### src/rtl/risc_mem_pkg.sv
// Shared types for the memory arbiter: FSM states, access owner encoding and default bus widths.
package risc_mem_pkg;
  localparam int DATA_W_DEF = 16;
  localparam int ADDR_W_DEF = 16;
  localparam int CNT_W      = 2;  // wide enough for MEM_LAT-1 with MEM_LAT up to 4

  typedef enum logic [1:0] {IDLE = 2'd0, ISSUE = 2'd1, WAIT = 2'd2} state_t;
  typedef enum logic {OWN_IF = 1'b0, OWN_LS = 1'b1} owner_t;
endpackage

### src/rtl/mem_lat_counter.sv
// Memory latency down-counter: loads a start value, decrements on request, flags zero.
// Single-cycle update; no backpressure (the FSM decides when to load and decrement).
module mem_lat_counter
  import risc_mem_pkg::*;
(
  input  logic             clk,
  input  logic             rst,
  input  logic             load,
  input  logic [CNT_W-1:0] load_val,
  input  logic             dec,
  output logic             zero
);
  logic [CNT_W-1:0] count;

  always_ff @(posedge clk) begin
    if (rst)
      count <= '0;
    else if (load)
      count <= load_val;
    else if (dec && (count != '0))
      count <= count - CNT_W'(1);
  end

  assign zero = (count == '0);
endmodule

### src/rtl/mem_arbiter.sv
// Arbitrates fetch and load/store requests onto one memory port; MEM_ARB_RR_EN selects round-robin.
// Done pulses MEM_LAT+2 cycles after the request is sampled in IDLE; requesters simply hold req until granted.
module mem_arbiter
  import risc_mem_pkg::*;
#(
  parameter int DATA_W  = DATA_W_DEF,
  parameter int ADDR_W  = ADDR_W_DEF,
  parameter int MEM_LAT = 1
) (
  input  logic              clk,
  input  logic              rst,
  input  logic              if_req,
  input  logic [ADDR_W-1:0] if_addr,
  input  logic              ls_req,
  input  logic              ls_we,
  input  logic [ADDR_W-1:0] ls_addr,
  input  logic [DATA_W-1:0] ls_wdata,
  output logic              if_done,
  output logic              ls_done,
  output logic [DATA_W-1:0] rdata,
  output logic              mem_en,
  output logic              mem_we,
  output logic [ADDR_W-1:0] mem_addr,
  output logic [DATA_W-1:0] mem_wdata,
  input  logic [DATA_W-1:0] mem_rdata,
  output logic              busy
);
  state_t            state, state_nxt;
  owner_t            owner;
  logic [ADDR_W-1:0] lat_addr;
  logic [DATA_W-1:0] lat_wdata;
  logic              lat_we;
  logic              take, grant_ls;
  logic              cnt_load, cnt_dec, cnt_zero, finish;

  assign take = (state == IDLE) && (if_req || ls_req);

`ifdef MEM_ARB_RR_EN
  logic rr_ptr;  // 1 = fetch wins the next tie

  assign grant_ls = ls_req && (!if_req || !rr_ptr);

  always_ff @(posedge clk) begin
    if (rst)
      rr_ptr <= 1'b0;
    else if (take)
      rr_ptr <= grant_ls;
  end
`else
  assign grant_ls = ls_req;
`endif

  always_comb begin
    state_nxt = state;
    cnt_load  = 1'b0;
    cnt_dec   = 1'b0;
    finish    = 1'b0;
    case (state)
      IDLE:  if (take) state_nxt = ISSUE;
      ISSUE: begin
        cnt_load  = 1'b1;
        state_nxt = WAIT;
      end
      WAIT: begin
        if (cnt_zero) begin
          finish    = 1'b1;
          state_nxt = IDLE;
        end else begin
          cnt_dec = 1'b1;
        end
      end
      default: state_nxt = IDLE;
    endcase
  end

  always_ff @(posedge clk) begin
    if (rst) begin
      state     <= IDLE;
      owner     <= OWN_IF;
      lat_addr  <= '0;
      lat_wdata <= '0;
      lat_we    <= 1'b0;
      rdata     <= '0;
      if_done   <= 1'b0;
      ls_done   <= 1'b0;
    end else begin
      state   <= state_nxt;
      if_done <= finish && (owner == OWN_IF);
      ls_done <= finish && (owner == OWN_LS);
      if (finish && !lat_we)
        rdata <= mem_rdata;
      // Requester inputs are captured once here and ignored for the rest of the access.
      if (take) begin
        owner     <= grant_ls ? OWN_LS : OWN_IF;
        lat_addr  <= grant_ls ? ls_addr : if_addr;
        lat_we    <= grant_ls && ls_we;
        lat_wdata <= grant_ls ? ls_wdata : '0;
      end
    end
  end

  mem_lat_counter u_cnt (
    .clk      (clk),
    .rst      (rst),
    .load     (cnt_load),
    .load_val (CNT_W'(MEM_LAT - 1)),
    .dec      (cnt_dec),
    .zero     (cnt_zero)
  );

  assign mem_en    = (state == ISSUE);
  assign mem_we    = mem_en && lat_we;
  assign mem_addr  = lat_addr;
  assign mem_wdata = lat_wdata;
  assign busy      = (state != IDLE);
endmodule

### config.mk
export PLATFORM = ihp-sg13g2
export DESIGN_NAME = mem_arbiter
export DESIGN_NICKNAME = d
export VERILOG_FILES = /design/src/rtl/risc_mem_pkg.sv /design/src/rtl/mem_lat_counter.sv /design/src/rtl/mem_arbiter.sv
export SDC_FILE = /design/constraint.sdc
export NUM_CORES = 1
export LEC_CHECK = 0
export BUFFER_PORTS_ARGS = -buffer_cell sg13g2_buf_2
export CAP_MARGIN = 10
export CORE_ASPECT_RATIO = 2
export CORE_UTILIZATION = 45
export DETAILED_ROUTE_END_ITERATION = 10
export PLACE_DENSITY_LB_ADDON = 0.12
export RECOVER_POWER = 100
export SYNTH_ARGS = -nofsm -noshare
export SYNTH_HDL_FRONTEND = slang
export SYNTH_SLANG_ARGS = --single-unit
### constraint.sdc
create_clock -name clk -period 0.99 [get_ports clk]
set_input_delay 0.198 -clock clk [delete_from_list [all_inputs] [get_ports clk]]
set_output_delay 0.198 -clock clk [all_outputs]
set_load 0.1 [all_outputs]
[Word level (Yosys, flattened, before mapping)]
Cells that the tools add are included.
Cells by class
  $add $sub $neg: 1
  multiply operators: 0
  div/mod/pow operators: 0
  magnitude comparators: 0
  eq/ne operators: 4
  shifts and indexed selects: 0
  mux-type cells: 11
  bitwise logic cells: 1
  reduce and logical (&&, ||, !) cells: 15
Operators with widths (count)
  $mux 16: 2
  $logic_and 1x1->1: 7
  $mux 1: 6
  $pmux 2 s3: 1
  $logic_not 2->1: 2
  $mux 2: 2
  $ne 2x2->1 const B: 2
  $reduce_bool 2->1: 2
  $eq 2x1->1 const B: 1
  $eq 2x2->1 const B: 1
  $reduce_and 2->1: 1
  $reduce_or 2->1: 1
  $sub 2x1->2 const B: 1
  $logic_not 1->1: 1
  $logic_or 1x1->1: 1
  $not 1->1: 1
Storage, ports and cells
  flip-flop bits (word level): 56
  bits in latches: 0
  RAM bits: 0
  ROM bits: 0
  output and inout port bits: 53
  memories kept: 0

[Longest topological paths before layout]
Gate-level depths: netlist (run 1).
  depth after elaboration: 4
  mapped depth: 6
  depth with buffers taken out: 4

[Modules after synthesis]
From an unflattened synthesis (run 1), not the netlist that was laid out.
Second synthesis, totals
  cell total of the unflattened synthesis: 277
  area total of the unflattened synthesis: 5034.9 um2
By module, submodules not included
  mem_arbiter: instances 1, cells an instance 264, area an instance 4839.0 um2, seq. area each 2645.4 um2
  mem_lat_counter: instances 1, cells an instance 13, area an instance 195.9 um2, seq. area each 98.0 um2

[Worst setup path before layout (run 1)]
Ideal clock, no wire load.
  path type: register -> output
  start point: reg state[0]
  end point: out mem_we
  arrival time: 1.403 ns
  required time: 0.792 ns
  setup slack: -0.611 ns
  cell stages (with the launch flop): 3
  path through: dfrbpq_1 > nor2b_1 > and2_1
On the way
  word-level cells in the longest chain between the ends: 2
RTL lines
  start: declaration: RTL line mem_arbiter.sv:28  | state_t state, state_nxt;
  start signal: assignment: RTL line mem_arbiter.sv:87  | state <= state_nxt;
  $eq 2x1->1: RTL line mem_arbiter.sv:111  | assign mem_en = (state == ISSUE);
  net mem_en: RTL line mem_arbiter.sv:21  | output logic mem_en,
  $logic_and 1x1->1: RTL line mem_arbiter.sv:112  | assign mem_we = mem_en && lat_we;
  end: declaration: RTL line mem_arbiter.sv:22  | output logic mem_we,
The timed path passes the listed nets, and every way through them passes these cells.

[Final worst setup path (run 1)]
  start point: reg state[0]
  end point: reg rdata[12]
On the way
  word-level cells in the longest chain between the ends: 3
RTL lines
  $eq 2x2->1: RTL line mem_arbiter.sv:58  | case (state)
  $mux 1: RTL line mem_arbiter.sv:58
  $logic_and 1x1->1: RTL line mem_arbiter.sv:90  | if (finish && !lat_we)
  end signal: assignment: RTL line mem_arbiter.sv:91  | rdata <= mem_rdata;
  end: declaration: RTL line mem_arbiter.sv:20  | output logic [DATA_W-1:0] rdata,
Every way passes these cells.
A chain may end at the register's enable or synchronous reset.

==> impl_metrics.json, run 1 <==
{
  "max_freq_ghz": 0.9813,
  "numCtsBuffers": 9,
  "holdWs_ns": 0.2027,
  "required_ns": 1.06,
  "area_growth_syn_to_layout_pct": 44.65,
  "syn_area_um2": 4999,
  "synthCells": 273,
  "yosysSeqAreaShare_pct": 54.88,
  "min_from": "ls_wdata[6]",
  "worst-r2r-setup-slack_ns": -0.03,
  "cap_violations": 0,
  "die_w_um": 109.5,
  "wirelength_metal2_um": 6849,
  "drt_iter0_drc": 157,
  "violations": "negative setup slack",
  "via_count": 2456,
  "dr_wl_metal4_um": 91,
  "place_congestion": 0.5417,
  "cts.htree.levels": 3,
  "hold_end": "mem_wdata[6]",
  "grt_max_degree": 9,
  "ys_top_cells_by_area": "dfrbpq_1 55%, mux2_1 9.4%, a21oi_1 6.5%, nor2b_1 6.0%, nor3_1 6.0%",
  "yosysMostFrequentCell": "dfrbpq_1",
  "initial_utilization_pct": 45.87,
  "insertion_delay_ns": 0.18,
  "nNetsFinal": 557,
  "rsz0062_at_grt": "yes",
  "route.detailed.drc": 0,
  "p_per_area_nw_per_um2": 804.1,
  "holdPathStages": 3,
  "yosysWarnings": 1,
  "first_pass_iters": 4,
  "rr_worst_depth": 5,
  "setup_viol": 6,
  "fp.dieH_um": 184.1,
  "tritoncts": "built",
  "core-area_um2": 10900,
  "n_antenna_cell": 0,
  "syn_avg_cell_area_um2": 18.31,
  "ys_ff_latch": 56,
  "drv_fanout": 0,
  "synth_area_leader_cell": "dfrbpq_1",
  "cellLeakagePower_nw": 281.3,
  "hold_violations": 0,
  "cp.arrival_ns": 1.08,
  "period_share_pct": 102.9,
  "port_buffers": 121,
  "dp_hpwl_um": 9480,
  "antenna_left": 0,
  "p_clk_share_pct": 22.4,
  "end_kind": "flop",
  "grt_overflow": 0,
  "grt_pass1_vias": 2584,
  "p_int_w": 0.004404,
  "fillers": 547,
  "synth-main-ff-cell": "dfrbpq_1",
  "std_cell_rows": 39,
  "taps": 0,
  "grt_pass1_wl_um": 17480,
  "total_power_w": 0.005814,
  "swShare_pct": 24.23,
  "path_clk_slew_ns": 0.03,
  "pwr-share-comb_pct": 21.0,
  "r2r_start": "state[0]",
  "worstReg2RegEnd": "rdata[12]",
  "wl_metal3_um": 4339,
  "root_buffer": "buf_8",
  "period_needed_ns": 1.019,
  "min_path_type": "in -> reg",
  "p_switching_w": 0.001409,
  "critical_path.startpoint_type": "flop",
  "finalClockSkew_ns": 0.003747,
  "path_class": "reg -> reg",
  "power_frac_seq_pct": 56.7,
  "clock_sinks": 56,
  "fin_util_pct": 66.35,
  "clockBufferDepth": 2,
  "grt_util_all_layers_pct": 7.982,
  "final-max-slew-violation-count": 0,
  "antenna_found_initial": 0,
  "drt-total-wl_um": 11280,
  "viasPerCell": 4.982,
  "synth_cell_types": 26,
  "critPathMaxFanout": 7,
  "io_pins": 122,
  "relSlewSlack_pct": 83.23,
  "vdd_drop_max_v": 0.007711,
  "drive_above_1_share_pct": 33.47,
  "outcome": "finished with violations",
  "synth_top_area_share_pct": 54.88,
  "wl_per_cell_um": 22.88,
  "setup_slack_ns": -0.02902,
  "yosys-top-cells-count": "56 x dfrbpq_1, 36 x a21oi_1, 33 x nor2b_1, 33 x nor3_1, 26 x mux2_1",
  "worst_pin_slew_ns": 0.4205,
  "die_area_um2": 20160
}
-- per-layer routing --
| metal | global-route usage [%] | share of wire, % | up-vias |
|---|---|---|---|
| Metal2 | 23.13 | 61 | 1046 |
| Metal5 | 0 | 0 | - |
| Metal3 | 10.62 | 38 | 30 |
| Metal4 | 0 | 0.81 | 0 |
| Metal1 | - | - | 1380 |
-- flip-flops by register name, indices dropped and copies added, names as in the netlist --
| register | cells |
|---|---|
| mem_wdata | 16 |
| rdata | 16 |
| state | 2 |
| u_cnt.count | 2 |
| mem_addr | 16 |
| ls_done | 1 |
| if_done | 1 |
| lat_we | 1 |
| owner | 1 |
-- cells by family after synthesis --
family | share of synthesized area, %
AND/OR/NAND/NOR | 18.37
flip-flops | 54.88
AO/OA/AOI/OAI | 10.16
multiplexers | 11.83
buffers and inverters | 4.610
other | 0.1452
-- cells in the final DEF (no fill, tap or decap) --
master	netlist	layout
buf_1	21	38
and2_2	0	1
buf_8	1	17
mux2_2	6	6
nand2b_1	1	1
nand2b_2	1	1
inv_2	0	1
buf_2	3	127
nor2b_1	33	32
o21ai_1	17	17
mux2_1	26	26
a21oi_1	36	36
or2_1	1	1
buf_16	0	3
and4_1	1	1
nor2b_2	0	1
or2_2	1	1
a221oi_1	1	1
nor2_1	3	3
nor3_1	33	33
a21o_1	1	1
inv_1	5	4
nor4_1	2	3
buf_4	0	5
nor2_2	1	1
nand3_1	17	17
tiehi	1	56
dfrbpq_1	56	55
dfrbpq_2	0	1
nand2_1	3	3
-- timing repair --
item / CTS / global route
hold buffers: 0 / 0
pin swaps: 1 / 1
setup buffers: 1 / 6
endpoints found under the setup margin: 3 / 24
gates resized for setup: 8 / 5
-- through the flow --
step	instance area [um^2]	setup TNS [ns]	worst slack (ns)	std cells
2_1_floorplan	5412	-0.7744	-0.1509	328
3_3_place_gp	6858	0	0.05033	470
3_5_place_dp	6858	-0.001926	-0.001926	470
4_1_cts	7183	-0.04512	-0.03947	487
5_1_grt	7230	-0.8642	-0.08515	493
6_report	7230	-0.1007	-0.02902	493
-- worst max path at each step --
stage             start      endpoint  slack (ns)  cells past startpoint
6_report       state[0]     rdata[12]       -0.03                      5
5_1_grt        state[0]        mem_we       -0.09                      4
4_1_cts        state[0]        mem_we       -0.04                      4
3_5_place_dp     ls_req  mem_wdata[1]      -0.002                      5
3_3_place_gp   state[0]     rdata[15]        0.05                      5
2_1_floorplan  state[0]        mem_we       -0.15                      2
-- area by class of cell --
type / count / area (um^2) / share of cell area, %
tie cells: 56 / 406.4 / 5.621
repair buffers: 174 / 1774 / 24.54
inverters: 5 / 29.03 / 0.4015
multi-input cells: 186 / 2012 / 27.83
flip-flops and latches: 56 / 2745 / 37.97
clock buffers: 16 / 263.1 / 3.639
-- worst max-delay path, stage by stage (launching register included) --
cell and delay (ns):
dfrbpq_2 0.19, nand2b_2 0.11, nor4_1 0.18, buf_8 0.15, buf_2 0.10, mux2_2 0.18
-- power by group through the flow --
stage | Sequential [W] | Combinational [W] | Clock (W)
6_report | 0.00329 | 0.00122 | 0.00130
5_1_grt | 0.00330 | 0.00129 | 0.00141
4_1_cts | 0.00330 | 0.00120 | 0.00133
3_5_place_dp | 0.00332 | 0.00119 | 0
3_3_place_gp | 0.00332 | 0.00117 | 0
2_1_floorplan | 0.00377 | 0.000375 | 0
No activity file was read; power rests on OpenSTA's default activity.
==> run 2: changes to the inputs <==
- PLACE_DENSITY: not set -> 0.78
- PLACE_DENSITY_LB_ADDON: 0.12 -> not set
==> impl_metrics.json, run 2 (synthesis results as in run 1) <==
{
  "drt_iter0_drc": 130,
  "crit_family": "simple AND/OR/NAND/NOR gates",
  "grt_max_degree": 9,
  "root_buffer": "buf_8",
  "cap_violations": 0,
  "path_cells": "buf_8, nor2b_2, and2_2, buf_8",
  "viasPerCell": 5.084,
  "finalClockSkew_ns": 0.005081,
  "first_pass_iters": 4,
  "p_per_area_nw_per_um2": 795.5,
  "cp.arrival_ns": 0.80,
  "final-max-slew-violation-count": 0,
  "initial_utilization_pct": 45.87,
  "relSlewSlack_pct": 83.31,
  "drive_above_1_share_pct": 35.00,
  "nNetsFinal": 564,
  "antenna_left": 0,
  "io_pins": 122,
  "final_cell_mix": "128 x buf_2, 56 x tiehi, 55 x dfrbpq_1, 42 x buf_1, 36 x a21oi_1",
  "grt_pass1_wl_um": 17440,
  "core-area_um2": 10900,
  "cp.buffers_inverters": 2,
  "antenna_found_initial": 0,
  "cts.htree.levels": 3,
  "grt_pass1_vias": 2646,
  "layout_commonest_cell": "buf_2",
  "period_share_pct": 100.6,
  "path_class": "reg -> out",
  "grt_overflow": 0,
  "tritoncts": "built",
  "std_cell_rows": 39,
  "place_congestion": 0.5504,
  "drv_fanout": 0,
  "required_ns": 0.79,
  "postCtsHoldBufs": 0,
  "die_area_um2": 20160,
  "clock_sinks": 56,
  "critical_path.startpoint_type": "flop",
  "die_w_um": 109.5,
  "design_area_um2": 7363,
  "insertion_delay_ns": 0.17,
  "worst_pin_slew_ns": 0.4184,
  "outcome": "finished with violations",
  "n_antenna_cell": 0,
  "period_needed_ns": 0.9955,
  "critPathMaxFanout": 3,
  "area_growth_syn_to_layout_pct": 47.30,
  "cp_slowest_cell": "dfrbpq_2",
  "wl_per_cell_um": 23.04,
  "fp.dieH_um": 184.1,
  "hold_violations": 0,
  "max_freq_ghz": 1.005,
  "clockBufferDepth": 2,
  "setup_viol": 1,
  "route.detailed.drc": 0,
  "placed_cell_area_um2": 6849,
  "end_kind": "output port",
  "setup_slack_ns": -0.005525,
  "cpMostUsedCell": "buf_8",
  "via_count": 2542,
  "grt_util_all_layers_pct": 7.956,
  "cellLeakagePower_nw": 271.4,
  "violations": "negative setup slack",
  "vdd_drop_max_v": 0.008626,
  "path_clk_slew_ns": 0.03,
  "cp_slowest_stage_delay_ns": 0.19,
  "drt-total-wl_um": 11520,
  "numCtsBuffers": 9,
  "fin_util_pct": 67.57,
  "dp_hpwl_um": 9599,
  "port_buffers": 121,
  "min_path_type": "in -> reg",
  "rsz0062_at_grt": "yes",
  "taps": 0
}
==> run 2: through the flow <==
stage | TNS, ns | total power [W] | hold slack [ns] | cells | setup WS, ns
2_1_floorplan | -0.7744 | 0.004143 | 0.2394 | 328 | -0.1509
3_3_place_gp | 0 | 0.004488 | 0.2594 | 479 | 0.01679
3_5_place_dp | -0.1030 | 0.004508 | 0.2677 | 479 | -0.03097
4_1_cts | -0.03962 | 0.005838 | 0.1980 | 500 | -0.01458
5_1_grt | -0.5045 | 0.006036 | 0.1997 | 500 | -0.05138
6_report | -0.005525 | 0.005857 | 0.2088 | 500 | -0.005525
==> run 2: layout make-up <==
class | count | area, um^2
Timing Repair Buffer | 181 | 1856
Multi-Input combinational cell | 186 | 2063
Inverter | 5 | 29.03
Fill cell | 559 | 3534
Sequential cell | 56 | 2745
Clock buffer | 16 | 263.1
Tie cell | 56 | 406.4
==> run 2: worst min-delay path: stages <==
cell     delay (ns)
buf_2          0.06
nand3_1        0.04
a21oi_1        0.06
==> run 2: final timing paths <==
check                                  from      endpoint  slack [ns]  cells after the start
worst min-delay path            ls_wdata[4]  mem_wdata[4]        0.21                      3
worst min register to register        owner       if_done        0.27                      1
worst max register to register     state[0]     rdata[14]        0.03                      5
worst max-delay path               state[0]        mem_we      -0.006                      4
==> run 2: what timing repair did <==
item | 4_1_cts | 5_1_grt
endpoints found under the setup margin | 13 | 43
setup buffers | 5 | 2
resized for setup | 13 | 22
pin swaps | 1 | 6
==> run 2: per-layer routing <==
layer   wire, um  global-route usage, %  part of all wire (%)  vias to the layer above
Metal1         -                      -                     -                     1394
Metal2      6872                  23.03                    60                     1108
Metal3      4337                  10.42                    38                       40
Metal4       310                 0.2434                   2.7                        0
Metal5         0                      0                     0                        -
==> run 2: report_power, final <==
part / switching [W] / total (W) / internal (W)
Combinational: 0.000826 / 0.00128 / 0.000456
Sequential: 0.0000485 / 0.00330 / 0.00325
Clock: 0.000531 / 0.00128 / 0.000749
Total: 0.00141 / 0.00586 / 0.00445
==> run 3: changes to the inputs <==
- CAP_MARGIN: 10 -> 30
- MAX_ROUTING_LAYER: not set -> Metal4
==> impl_metrics.json, run 3 (synthesis results as in run 1) <==
{
  "seqCellArea_um2": 2745,
  "drt_iter0_drc": 126,
  "root_buffer": "buf_8",
  "antenna_left": 0,
  "initial_utilization_pct": 45.87,
  "drv_fanout": 0,
  "port_buffers": 121,
  "antenna_found_initial": 0,
  "design_area_um2": 7350,
  "place_congestion": 0.6872,
  "area_growth_syn_to_layout_pct": 47.04,
  "die_area_um2": 20160,
  "grt_pass1_wl_um": 17500,
  "finalClockSkew_ns": 0.004643,
  "violations": "negative setup slack",
  "p_per_area_nw_per_um2": 795.8,
  "relSlewSlack_pct": 83.31,
  "cp.arrival_ns": 0.80,
  "grt_overflow": 0,
  "grt_max_degree": 9,
  "std_cell_rows": 39,
  "numCtsBuffers": 9,
  "min_path_type": "in -> reg",
  "dp_slack_ns": -0.03097,
  "clock_sinks": 56,
  "fillers": 563,
  "grt_util_all_layers_pct": 11.15,
  "critPathMaxFanout": 3,
  "first_pass_iters": 4,
  "dp_hpwl_um": 9599,
  "total_power_w": 0.005849,
  "period_needed_ns": 0.9955,
  "drive_above_1_share_pct": 35.20,
  "setup_viol": 2,
  "multi_input_comb_area_um2": 2056,
  "rsz0062_at_grt": "yes",
  "critical_path.startpoint_type": "flop",
  "tritoncts": "built",
  "instances_no_fill": 500,
  "dp.cells": 479,
  "final-max-slew-violation-count": 0,
  "drt-total-wl_um": 11440,
  "via_count": 2519,
  "taps": 0,
  "layout_commonest_cell": "buf_2",
  "placed_cell_area_um2": 6849,
  "path_class": "reg -> out",
  "path_clk_slew_ns": 0.03,
  "setup_slack_ns": -0.005534,
  "hold_violations": 0,
  "route.detailed.drc": 0,
  "wl_per_cell_um": 22.88,
  "clockBufferDepth": 2,
  "die_w_um": 109.5,
  "grt_pass1_vias": 2661,
  "required_ns": 0.79,
  "fp.dieH_um": 184.1,
  "worst_pin_slew_ns": 0.4184,
  "max_freq_ghz": 1.004,
  "outcome": "finished with violations",
  "fin_util_pct": 67.45,
  "period_share_pct": 100.6,
  "end_kind": "output port",
  "cts.htree.levels": 3,
  "vdd_drop_max_v": 0.009542,
  "cap_violations": 0,
  "io_pins": 122,
  "viasPerCell": 5.038,
  "n_antenna_cell": 0,
  "nNetsFinal": 564,
  "insertion_delay_ns": 0.17,
  "final_cell_mix": "130 x buf_2, 56 x tiehi, 55 x dfrbpq_1, 40 x buf_1, 36 x a21oi_1",
  "core-area_um2": 10900,
  "cellLeakagePower_nw": 271.1
}
## run 3: cell count changes in the layout (fill, tap and decap cells not counted)
cell    delta
buf_1      -2
buf_4      +1
buf_8      -1
buf_2      +2
nor3_2     -1
nor3_1     +1
## run 3: through the flow
step           hold slack [ns]  setup TNS (ns)
2_1_floorplan           0.2394         -0.7744
3_3_place_gp            0.2594               0
3_5_place_dp            0.2677         -0.1030
4_1_cts                 0.1980        -0.03962
5_1_grt                 0.2029         -0.1381
6_report                0.2093       -0.007730
## run 3: critical path: stages, from the launching register on
cell and delay [ns]:
dfrbpq_2 0.19, buf_8 0.07, nor2b_2 0.13, and2_2 0.13, buf_8 0.11
## run 3: path summary, 6_finish.rpt
check	from	to	slack, ns	depth (start not counted)
min reg2reg	owner	if_done	0.27	1
min	ls_wdata[4]	mem_wdata[4]	0.21	3
max	state[0]	mem_we	-0.006	4
max reg2reg	state[0]	rdata[14]	0.04	5
## run 3: timing repair
item,in CTS,in global routing
gates resized for setup,13,20
pin swaps,1,6
hold buffers,0,0
endpoints found under the hold margin,0,0
setup buffers,5,2
setup endpoints to repair,13,44
## run 3: layout make-up
class                           instances  area share, %
Clock buffer                           16          3.579
Inverter                                5         0.3950
Multi-Input combinational cell        186          27.97
Sequential cell                        56          37.35
Tie cell                               56          5.530
Timing Repair Buffer                  181          25.18
## run 3: routing by layer
layer / GRT usage, % / wire, um / vias up
Metal2: 23.30 / 6694 / 1074
Metal1: - / - / 1390
Metal3: 10.24 / 4291 / 55
Metal5: - / 0 / -
Metal4: 0.2434 / 455 / 0
## run 3: power by group
group / switching [W] / internal [W]
clock: 0.000531 / 0.000749
sequential: 0.0000481 / 0.00325
combinational: 0.000822 / 0.000453
